**src/rtl/fm_sample_scheduler.sv**
```systemverilog
// fm_sample_scheduler: buffers unsigned UART audio bytes in a small FIFO and
// releases them as signed samples on a fixed-rate tick. It handles prefill
// before playback, underrun (silence and return to prefill) and overflow
// (sticky flag; the byte is dropped).
module fm_sample_scheduler #(
  parameter int CLK_DIV = 7812,
  parameter int DEPTH   = 16,
  parameter int PREFILL = 8
) (
  input  logic                     i_clk,
  input  logic                     i_rst_n,
  input  logic [7:0]               i_dat,
  input  logic                     i_dat_vld,
  output logic [7:0]               o_sample,
  output logic                     o_sample_stb,
  output logic                     o_playing,
  output logic                     o_overflow,
  output logic [15:0]              o_underrun_cnt,
  output logic [$clog2(DEPTH):0]   o_level
);

  localparam int CW = $clog2(CLK_DIV);
  localparam int AW = $clog2(DEPTH);
  localparam int LW = AW + 1;
  localparam logic [CW-1:0] CNT_MAX     = CW'(CLK_DIV - 1);
  localparam logic [LW-1:0] FULL_LVL    = LW'(DEPTH);
  localparam logic [LW-1:0] PREFILL_LVL = LW'(PREFILL);
  localparam logic [LW-1:0] LVL_ONE     = LW'(1);
  localparam logic [AW-1:0] PTR_ONE     = AW'(1);

  typedef enum logic [0:0] {ST_IDLE = 1'b0, ST_PLAY = 1'b1} state_e;

  // Unsigned byte to signed sample: subtracting 128 is a flip of the MSB.
  function automatic logic [7:0] to_signed_sample(input logic [7:0] b);
    return b ^ 8'h80;
  endfunction

  logic [CW-1:0] cnt_q, cnt_d;
  logic [7:0]    mem_q [DEPTH];
  logic [AW-1:0] wr_ptr_q, wr_ptr_d, rd_ptr_q, rd_ptr_d;
  logic [LW-1:0] level_q, level_d;
  logic          overflow_q, overflow_d;
  state_e        state_q, state_d;
  logic [7:0]    sample_q, sample_d;
  logic          stb_q, stb_d;
  logic [15:0]   ucnt_q, ucnt_d;

  logic tick_s, full_s, pop_s, wr_acc_s;
  logic [7:0] head_s;

  // Tick fires on the last count of each audio sample period; no bypass of
  // same-cycle writes, so pop decisions use the registered level only.
  assign tick_s   = (cnt_q == CNT_MAX);
  assign cnt_d    = tick_s ? {CW{1'b0}} : cnt_q + CW'(1);
  assign full_s   = (level_q == FULL_LVL);
  assign head_s   = mem_q[rd_ptr_q];
  assign pop_s    = tick_s && (((state_q == ST_IDLE) && (level_q >= PREFILL_LVL)) ||
                               ((state_q == ST_PLAY) && (level_q != {LW{1'b0}})));
  // A write into a full FIFO still fits when the head leaves in the same cycle.
  assign wr_acc_s = i_dat_vld && (!full_s || pop_s);
  assign wr_ptr_d = wr_acc_s ? wr_ptr_q + PTR_ONE : wr_ptr_q;
  assign rd_ptr_d = pop_s ? rd_ptr_q + PTR_ONE : rd_ptr_q;
  assign overflow_d = overflow_q | (i_dat_vld & full_s & ~pop_s);

  // Occupancy update: +1 on accepted write, -1 on pop, unchanged on both.
  always_comb begin
    level_d = level_q;
    case ({wr_acc_s, pop_s})
      2'b10:   level_d = level_q + LVL_ONE;
      2'b01:   level_d = level_q - LVL_ONE;
      default: level_d = level_q;
    endcase
  end

  // Free-running sample-rate divider.
  always_ff @(posedge i_clk or negedge i_rst_n) begin
    if (!i_rst_n) begin
      cnt_q <= {CW{1'b0}};
    end else begin
      cnt_q <= cnt_d;
    end
  end

  // FIFO pointers, occupancy and sticky overflow flag.
  always_ff @(posedge i_clk or negedge i_rst_n) begin
    if (!i_rst_n) begin
      wr_ptr_q   <= {AW{1'b0}};
      rd_ptr_q   <= {AW{1'b0}};
      level_q    <= {LW{1'b0}};
      overflow_q <= 1'b0;
    end else begin
      wr_ptr_q   <= wr_ptr_d;
      rd_ptr_q   <= rd_ptr_d;
      level_q    <= level_d;
      overflow_q <= overflow_d;
    end
  end

  // FIFO storage; contents are meaningless after reset since pointers clear.
  always_ff @(posedge i_clk) begin
    if (wr_acc_s) begin
      mem_q[wr_ptr_q] <= i_dat;
    end
  end

  // Playback state register.
  always_ff @(posedge i_clk or negedge i_rst_n) begin
    if (!i_rst_n) begin
      state_q <= ST_IDLE;
    end else begin
      state_q <= state_d;
    end
  end

  // Next state: start playing on a prefilled tick, stop on an empty tick.
  always_comb begin
    state_d = state_q;
    case (state_q)
      ST_IDLE: begin
        if (tick_s && pop_s) state_d = ST_PLAY;
        else                 state_d = ST_IDLE;
      end
      ST_PLAY: begin
        if (tick_s && !pop_s) state_d = ST_IDLE;
        else                  state_d = ST_PLAY;
      end
      default: state_d = ST_IDLE;
    endcase
  end

  // Output next-values: every tick strobes a sample, silence when nothing pops.
  always_comb begin
    sample_d = sample_q;
    stb_d    = 1'b0;
    ucnt_d   = ucnt_q;
    if (tick_s) begin
      stb_d = 1'b1;
      if (pop_s) begin
        sample_d = to_signed_sample(head_s);
      end else begin
        sample_d = 8'h00;
        if ((state_q == ST_PLAY) && (ucnt_q != 16'hFFFF)) begin
          ucnt_d = ucnt_q + 16'd1;
        end else begin
          ucnt_d = ucnt_q;
        end
      end
    end else begin
      sample_d = sample_q;
      stb_d    = 1'b0;
    end
  end

  // Registered sample outputs and underrun counter.
  always_ff @(posedge i_clk or negedge i_rst_n) begin
    if (!i_rst_n) begin
      sample_q <= 8'h00;
      stb_q    <= 1'b0;
      ucnt_q   <= 16'd0;
    end else begin
      sample_q <= sample_d;
      stb_q    <= stb_d;
      ucnt_q   <= ucnt_d;
    end
  end

  assign o_sample       = sample_q;
  assign o_sample_stb   = stb_q;
  assign o_playing      = (state_q == ST_PLAY);
  assign o_overflow     = overflow_q;
  assign o_underrun_cnt = ucnt_q;
  assign o_level        = level_q;

endmodule
```
**config.mk**
```make
export PLATFORM = ihp-sg13g2
export DESIGN_NAME = fm_sample_scheduler
export DESIGN_NICKNAME = d
export VERILOG_FILES = /design/src/rtl/fm_sample_scheduler.sv
export SDC_FILE = /design/constraint.sdc
export NUM_CORES = 1
export LEC_CHECK = 0
export BUFFER_PORTS_ARGS = -buffer_cell sg13g2_buf_4
export CAP_MARGIN = 0
export CORE_MARGIN = 22
export CORE_UTILIZATION = 53
export DETAILED_ROUTE_END_ITERATION = 6
export GPL_TIMING_DRIVEN = 0
export PLACE_DENSITY = 0.76
export SLEW_MARGIN = 20
export SYNTH_ARGS = -nofsm -noshare
export SYNTH_HDL_FRONTEND = slang
export SYNTH_SLANG_ARGS = --single-unit
```
**constraint.sdc**
```tcl
create_clock -name i_clk -period 1.2 [get_ports i_clk]
set_input_delay 0.12 -clock i_clk [delete_from_list [all_inputs] [get_ports i_clk]]
set_output_delay 0.12 -clock i_clk [all_outputs]
set_load 0.005 [all_outputs]
```
## Word-level counts from Yosys, hierarchy flattened

Memories as Yosys holds them, arrays and structs flattened.
Index checks and enable logic that the tools add are counted.

| cells by class | value |
|---|---|
| order comparisons | 1 |
| add/subtract/negate cells | 6 |
| reduce and logical (&&, ||, !) cells | 14 |
| multiplexer cells | 9 |
| bitwise operators | 6 |
| equal/unequal tests | 5 |

Operators with widths:

| kind | count |
|---|---|
| adder 16 x 1 -> 16 bit (second input constant) | 1 |
| inequality test 16 bit (second input constant) | 1 |
| adder 13 x 1 -> 13 bit (second input constant) | 1 |
| == test 13 bit (second input constant) | 1 |
| two-way mux 13 bit | 1 |
| one-hot mux 5 bit (2 select lines) | 1 |
| adder 4 x 1 -> 4 bit (second input constant) | 2 |
| two-way mux 8 bit | 1 |
| logical AND 1 bit | 7 |
| adder 5 x 1 -> 5 bit (second input constant) | 1 |
| == test 5 bit (second input constant) | 1 |
| >= comparator 5 x 4 -> 1 bit (second input constant) | 1 |
| two-way mux 1 bit | 5 |
| nonzero test 5 bit | 1 |
| subtractor 5 x 1 -> 5 bit (second input constant) | 1 |
| NOT 1 bit | 3 |
| AND reduction 3 bit | 1 |
| bitwise AND 1 bit | 2 |
| == test 2 x 1 -> 1 bit (second input constant) | 1 |
| == test 2 bit (second input constant) | 1 |
| logical NOT 1 bit | 2 |
| logical OR 1 bit | 2 |
| one-hot mux 1 bit (2 select lines) | 1 |
| nonzero test 2 bit | 1 |
| bitwise OR 1 bit | 1 |

| storage, ports and cells | value |
|---|---|
| memory bits (writable) | 128 |
| memories kept | 1 |
| input bits | 11 |
| word-level logic and storage cells | 51 |
| bits in registers | 53 |

Memories:

| name | words | width | read ports | clocked after Yosys merged registers in | write ports | RTL line | RTL |
|---|---|---|---|---|---|---|---|
| mem_q | 16 | 8 | 1 | 0 | 1 | 39 | `logic [7:0] mem_q [DEPTH];` |

## Longest topological paths before layout

Gate-level depths: netlist (run 1).

| depth | value |
|---|---|
| depth after elaboration | 8 |
| depth in mapped cells | 8 |
| mapped depth without buffers | 5 |

## Worst setup path before layout (run 1)

OpenSTA, ideal clock, no wires.

| timing | value |
|---|---|
| path kind | reg2reg |
| start | reg cnt_q[10] |
| end | mem mem_q[11][0] |
| path slack | -0.053 ns |
| cell stages (with the launch flop) | 9 |
| arrival | 1.135 ns |
| period minus slack after synthesis | 1.253 ns |
| buffers on the path | 3 |
| path through | dfrbpq_1 > nand3_1 > or4_1 > o21ai_1 > buf_2 > buf_8 > nand3_1 > buf_4 > mux2_1 |

| between the ends | value |
|---|---|
| word-level cells in the longest chain between the ends | 6 |

Ends and longest elaborated chain:

| item | RTL line | RTL |
|---|---|---|
| start: declaration | 38 | `logic [CW-1:0] cnt_q, cnt_d;` |
| start signal: assignment | 78 | `cnt_q <= {CW{1'b0}};` |
| start signal: assignment | 80 | `cnt_q <= cnt_d;` |
| == test 13 bit | 53 | `assign tick_s = (cnt_q == CNT_MAX);` |
| logical AND 1 bit | 57 | `assign pop_s = tick_s && (((state_q == ST_IDLE) && (level_q >= PREFILL_LVL)) \|\|` |
| logical OR 1 bit | 60 | `assign wr_acc_s = i_dat_vld && (!full_s \|\| pop_s);` |
| logical AND 1 bit | 60 |  |
| two-way mux 1 bit | 101 | `if (wr_acc_s) begin` |
| two-way mux 1 bit (not written as such) | 102 | `mem_q[wr_ptr_q] <= i_dat;` |
| end: declaration | 39 |  |

Every way passes these cells.

## Worst setup path in the final report (run 1)

| timing | value |
|---|---|
| start | reg cnt_q[10] |
| end | mem mem_q[6][6] |

Same word-level chain as after synthesis.

==> impl_metrics.json, run 1 <==
{
  "critical_path.cell_chain": "nand3_1 -> buf_1 -> or4_1 -> o21ai_1 -> buf_2 -> buf_8 -> buf_16 -> nand3_1 -> buf_8 -> mux2_1",
  "start_kind": "flop",
  "synth_comb_area_leader": "multiplexers",
  "hold_viol_final": 0,
  "drt-initial-drc-count": 402,
  "clk_pin_slew_ns": 0.03,
  "fillers": 1130,
  "dieArea_um2": 46000,
  "clock_path_buffers": 3,
  "overflow": 0,
  "fmax_ghz": 0.679,
  "finalCritPeriodShare_pct": 123,
  "drv_cap": 0,
  "cts_buffers": 49,
  "wl_metal3_mm": 12.3,
  "synth_mux_area_share_pct": 23.4,
  "ioPinCount": 43,
  "ys_seq_area_share_pct": 57.6,
  "netlist_area_um2": 15400,
  "core_um2": 28300,
  "tap_cells": 0,
  "place_congestion": 0.505,
  "htree_levels": 5,
  "cellLeakagePower_nw": 725,
  "yosys.area_share.simple_pct": 8.43,
  "rows": 44,
  "grt_pass1_vias": 5972,
  "tightestPinTransition_ns": 0.254,
  "grt_max_degree": 17,
  "cts-root-buf": "buf_8",
  "status": "complete, but fails checks",
  "synth_compound_area_share_pct": 2.86,
  "postRouteAntennaNets": 0,
  "place_ws_ns": -0.880,
  "synth.most_common_cell": "dfrbpq_1",
  "port_buffers": 33,
  "ys_top_cells_by_area": "dfrbpq_1, mux2_1, mux4_1",
  "synth_xor_area_share_pct": 3.21,
  "wirelength_mm": 28.5,
  "antenna_found_initial": 0,
  "rsz0062_at_grt": "yes",
  "fin_cells": 923,
  "wl_metal2_mm": 15.2,
  "crit_fanout": 8,
  "finalSetupTns_ns": -34.52,
  "setup_viol_count_final": 166,
  "clock_skew_ns": 0.00710,
  "viasPerCell": 6.19,
  "synthCells": 633,
  "p_per_area_nw_per_um2": 1080,
  "crit_path_end_kind": "flop",
  "synthToLayoutAreaGrowth_pct": 27.0,
  "drc": 0,
  "wl_per_cell_um": 30.9,
  "netlist-cell-type-count": 35,
  "violations": "fanout limit, setup timing",
  "antenna_cells": 0,
  "die_h_um": 214,
  "drive_above_1_share_pct": 18.5,
  "cts_sinks": 181,
  "metal4_length_mm": 1.11,
  "cp_slowest_cell": "dfrbpq_2",
  "grt.total_usage_pct": 8.42,
  "report.final.slew_viol_count": 0,
  "fin_crit_ns": 1.47,
  "crit_type": "flop to flop",
  "clock_latency_ns": 0.37,
  "layout.nets": 924,
  "synth_top_area_share_pct": 57.6,
  "initial_utilization_pct": 54.5,
  "grt_pass1_wl_mm": 43.7,
  "vias": 5711,
  "worst-path-buf-inv": 5,
  "synth_top_area_cell": "dfrbpq_1",
  "synth_seq_cells": 181,
  "cts_tree": "done",
  "synthFlopType": "dfrbpq_1",
  "max_stage_delay_ns": 0.18,
  "slew_headroom_pct": 89.9,
  "crit_family": "buffers and inverters",
  "drv_fanout": 1,
  "crit_required_ns": 1.45,
  "hold_class": "primary input to flop",
  "avgSynthCellArea_um2": 24.3,
  "die_w_um": 214,
  "ys_warn_count": 1,
  "hpwl_mm": 19.3,
  "worst_ep_arrival_time_ns": 1.72,
  "ys_top_cells_by_count": "dfrbpq_1, mux2_1, buf_1, mux4_1",
  "dp.cells": 831,
  "reg2reg_slack_ns": -0.27,
  "vdd_drop_max_uv": 8890,
  "first_pass_iters": 4,
  "timing.final.ws_setup_ns": -0.272
}
## where the power goes
group,switching (W),total [W],internal [W]
registers,0.000787,0.0120,0.0112
clock network,0.00191,0.00590,0.00399
logic,0.00116,0.00318,0.00202
## sequential cells by signal, summed over array words and instances (netlist names)
name	cells
cnt_q	13
mem_q	128
o_level	5
o_overflow	1
o_playing	1
o_sample	8
o_sample_stb	1
o_underrun_cnt	16
rd_ptr_q	4
wr_ptr_q	4
## cell type report
cell class	count	area (um2)	share of cell area, %
Sequential cell	181	8890	45.5
Multi-Input combinational cell	376	5880	30.1
Clock buffer	50	1510	7.73
Timing Repair Buffer	103	1440	7.38
Tie cell	128	929	4.75
Buffer	63	775	3.96
Clock inverter	11	59.9	0.306
Inverter	11	59.9	0.306
## what timing repair did
item                                    4_1_cts  5_1_grt
hold buffers                                  2        0
hold endpoints to repair                      8        0
resized for setup                            81       19
endpoints found under the setup margin      172      174
pin swaps                                    25       16
setup buffers                                23       12
## path summary, 6_finish.rpt
check,from,cells after the start,to
setup / recovery,cnt_q[10],10,mem_q[6][6]
hold / removal,i_dat[0],2,mem_q[3][0]
setup reg to reg,cnt_q[10],10,mem_q[6][6]
hold reg to reg,cnt_q[0],1,cnt_q[0]
max in group asynchronous,i_rst_n,4,o_sample[5]
min in group asynchronous,i_rst_n,2,o_playing
## cells by family after synthesis
group | Yosys count
xor+xnor | 34
buf+inv | 75
mux | 163
flops | 181
compound gates | 44
simple gates | 135
other cells | 1
## metal layers
metal,vias to the layer above,track usage [%],share of wire (%)
Metal1,2893,-,-
Metal5,-,0,0
Metal3,157,12.8,43
Metal2,2661,21.8,53
Metal4,0,0.117,3.9
## stage by stage
step | util (%) | total power [W] | area [um2] | hold slack (ns)
after detailed placement | 60.4 | 0.0151 | 17100 | 0.268
after CTS | 68.6 | 0.0210 | 19400 | 0.0102
final | 69.2 | 0.0211 | 19500 | 0.0293
after global placement | 59.5 | 0.0148 | 16800 | 0.264
after floorplan | - | 0.0142 | 16300 | 0.217
after global routing | 69.2 | 0.0218 | 19500 | 0.0184
## cells in the final DEF, fill, tap and decap left out, types with 2 or more instances in the layout
cell type / count
nor2b_1: 3
o21ai_1: 19
dfrbpq_1: 170
xor2_1: 5
nand4_1: 14
nor4_2: 3
xnor2_1: 29
nand2_1: 8
mux4_1: 32
nor3_2: 2
buf_8: 51
or4_1: 2
and3_1: 3
a22oi_1: 18
tiehi: 128
dlygate4sd3_1: 2
nor2_1: 22
and2_2: 4
and4_1: 5
nor3_1: 9
nor2_2: 2
mux2_1: 131
buf_2: 14
nand3_1: 29
buf_16: 24
buf_4: 51
nand2b_1: 7
a21oi_2: 4
dfrbpq_2: 11
inv_1: 22
and2_1: 13
nand2_2: 3
buf_1: 74
Power figures use the tool's default switching activity.
==> run 2: changes to the inputs <==
--- a/config.mk
+++ b/config.mk
@@ -5,6 +5,7 @@
 export SDC_FILE = /design/constraint.sdc
 export NUM_CORES = 1
 export LEC_CHECK = 0
+export ABC_AREA = 1
 export BUFFER_PORTS_ARGS = -buffer_cell sg13g2_buf_4
 export CAP_MARGIN = 0
 export CORE_MARGIN = 22
==> impl_metrics.json, run 2 <==
{
  "status": "complete, but fails checks",
  "netlist_area_um2": 15700,
  "grt.total_usage_pct": 10.9,
  "synthToLayoutAreaGrowth_pct": 43.4,
  "htree_levels": 5,
  "cts_tree": "done",
  "rows": 45,
  "power_w": 0.0219,
  "layout.nets": 1378,
  "tap_cells": 0,
  "fin_cells": 1377,
  "synthFlopType": "dfrbpq_1",
  "fin_crit_ns": 1.98,
  "whs_ns": 0.0610,
  "synth_top_area_cell": "dfrbpq_1",
  "initial_utilization_pct": 53.8,
  "ys_top_cells_by_area": "dfrbpq_1, nand2_1, o21ai_1",
  "ys_seq_area_share_pct": 56.4,
  "postRouteAntennaNets": 0,
  "vdd_drop_max_uv": 16700,
  "grt_max_degree": 17,
  "first_pass_iters": 5,
  "tightestPinTransition_ns": 0.300,
  "start_kind": "flop",
  "cts_buffers": 49,
  "core_um2": 29200,
  "dieArea_um2": 46800,
  "p_per_area_nw_per_um2": 969,
  "wl_per_cell_um": 29.8,
  "synth_top_area_share_pct": 56.4,
  "crit_fanout": 8,
  "final_cell_mix": "dfrbpq_1, o21ai_1, nand2_1, tiehi, buf_1",
  "wirelength_mm": 41.1,
  "drive_above_1_share_pct": 26.7,
  "finalCritPeriodShare_pct": 165,
  "top_register": "mem_q",
  "place_congestion": 0.531,
  "fmax_ghz": 0.505,
  "reg2reg_slack_ns": -0.78,
  "avgSynthCellArea_um2": 16.1,
  "grt_pass1_vias": 8071,
  "largest_reg_flops": 128,
  "drv_cap": 0,
  "hold_viol_final": 0,
  "clock_skew_ns": 0.0141,
  "netlist-cell-type-count": 27,
  "die_w_um": 216,
  "antenna_found_initial": 0,
  "dp.cells": 1203,
  "worst_ep_arrival_time_ns": 2.21,
  "clock_path_buffers": 3,
  "crit_type": "flop to flop",
  "final_common_cell": "dfrbpq_1",
  "grt_pass1_wl_mm": 58.3,
  "drc": 0,
  "ioPinCount": 43,
  "slew_headroom_pct": 88.0,
  "metal4_length_mm": 3.60,
  "rsz0062_at_grt": "yes",
  "port_buffers": 42,
  "synth_seq_cells": 181,
  "hpwl_mm": 25.6,
  "drt-initial-drc-count": 638,
  "synth.most_common_cell": "dfrbpq_1",
  "violations": "fanout limit, setup timing",
  "ys_top_cells_by_count": "dfrbpq_1, nand2_1, o21ai_1, nand3_1, nand2b_1",
  "cts-root-buf": "buf_8",
  "crit_required_ns": 1.43,
  "hold_class": "primary input to flop",
  "overflow": 0,
  "wl_metal3_mm": 17.0,
  "die_h_um": 216,
  "timing.final.ws_setup_ns": -0.779,
  "clk_pin_slew_ns": 0.03,
  "ys_warn_count": 1,
  "cellLeakagePower_nw": 640,
  "cts_sinks": 181,
  "clock_latency_ns": 0.38,
  "setup_viol_count_final": 174,
  "antenna_cells": 0,
  "synthCells": 974,
  "fillers": 1089,
  "vias": 8563,
  "drv_fanout": 1,
  "viasPerCell": 6.22,
  "wl_metal2_mm": 20.4,
  "report.final.slew_viol_count": 0,
  "crit_path_end_kind": "flop"
}
## run 2: changes by cell type in the layout (fill, tap and decap cells not counted), moves of 17 or more
cell	before	now
buf_1	74	102
buf_16	24	41
nand2_1	8	136
mux2_1	131	0
inv_1	22	50
buf_2	14	32
a21oi_1	1	36
buf_8	51	89
o21ai_1	19	141
nand2_2	3	65
nand3_1	29	94
nand2b_1	7	57
mux4_1	32	0
## run 2: what timing repair did
item                                   CTS  global route
gates cloned                             0             0
endpoints found under the hold margin    2             0
gates resized for setup                232           104
setup endpoints to repair              170           172
pin swaps                               34            25
hold buffers                             2             0
setup buffers                           89            31
## run 2: final cells by class
class	count	area [um2]	area share (%)
clock buffer	50	1510	6.70
clock inverter	11	59.9	0.265
buffer	66	958	4.25
multi-input combinational	669	6320	28.0
inverter	56	365	1.62
tie	128	929	4.12
sequential	181	8900	39.4
timing repair buffer	216	3510	15.6
## run 2: power by group
group	total, W	switching, W	internal (W)
logic	0.00401	0.00202	0.00200
registers	0.0118	0.000802	0.0110
clock network	0.00600	0.00201	0.00399
## run 2: kinds of logic (layout without fill, tap and decap cells)
kind of cell           after synthesis  after routing  share of synthesized area (%)
AO/OA/AOI/OAI                      209            209                           12.4
other                                1            128                         0.0462
AND/OR/NAND/NOR                    433            433                           23.2
buffers and inverters              123            399                           5.47
XOR/XNOR                            27             27                           2.49
flip-flops                         181            181                           56.4
## run 2: per-stage QoR
step	area [um2]	worst slack (ns)	util (%)	TNS [ns]
after floorplan	17000	-0.364	-	-27.92
after global placement	17600	-0.608	60.1	-68.71
after detailed placement	18000	-0.968	61.6	-121.39
after CTS	21800	-0.495	74.5	-67.72
after global routing	22600	-0.895	77.2	-120.65
final	22600	-0.779	77.2	-105.75
## run 2: layer usage
layer	vias to the layer above	GRT usage [%]	part of all wire, %
Metal5	-	0	0.21
Metal4	15	0.675	8.8
Metal3	483	16.5	41
Metal2	4004	27.6	50
Metal1	4061	-	-
## run 2: critical path: stages, from the launching register on
cell and delay [ns]:
dfrbpq_2 0.21, nand3_1 0.12, nand2b_1 0.15, nor2_1 0.14, buf_4 0.15, buf_16 0.07, inv_8 0.02, nand3b_1 0.06
nand2_2 0.12, buf_2 0.12, nor2_2 0.17, nand3_1 0.14, buf_4 0.12, buf_8 0.08, buf_16 0.08, o21ai_1 0.09
## run 2: path summary, 6_finish.rpt
path | startpoint | end | cells past startpoint
setup / recovery | cnt_q[12] | mem_q[0][5] | 15
hold / removal | i_dat[0] | mem_q[7][0] | 3
setup reg to reg | cnt_q[12] | mem_q[0][5] | 15
hold reg to reg | mem_q[5][1] | mem_q[5][1] | 2
max in group asynchronous | i_rst_n | cnt_q[6] | 5
min in group asynchronous | i_rst_n | rd_ptr_q[2] | 2
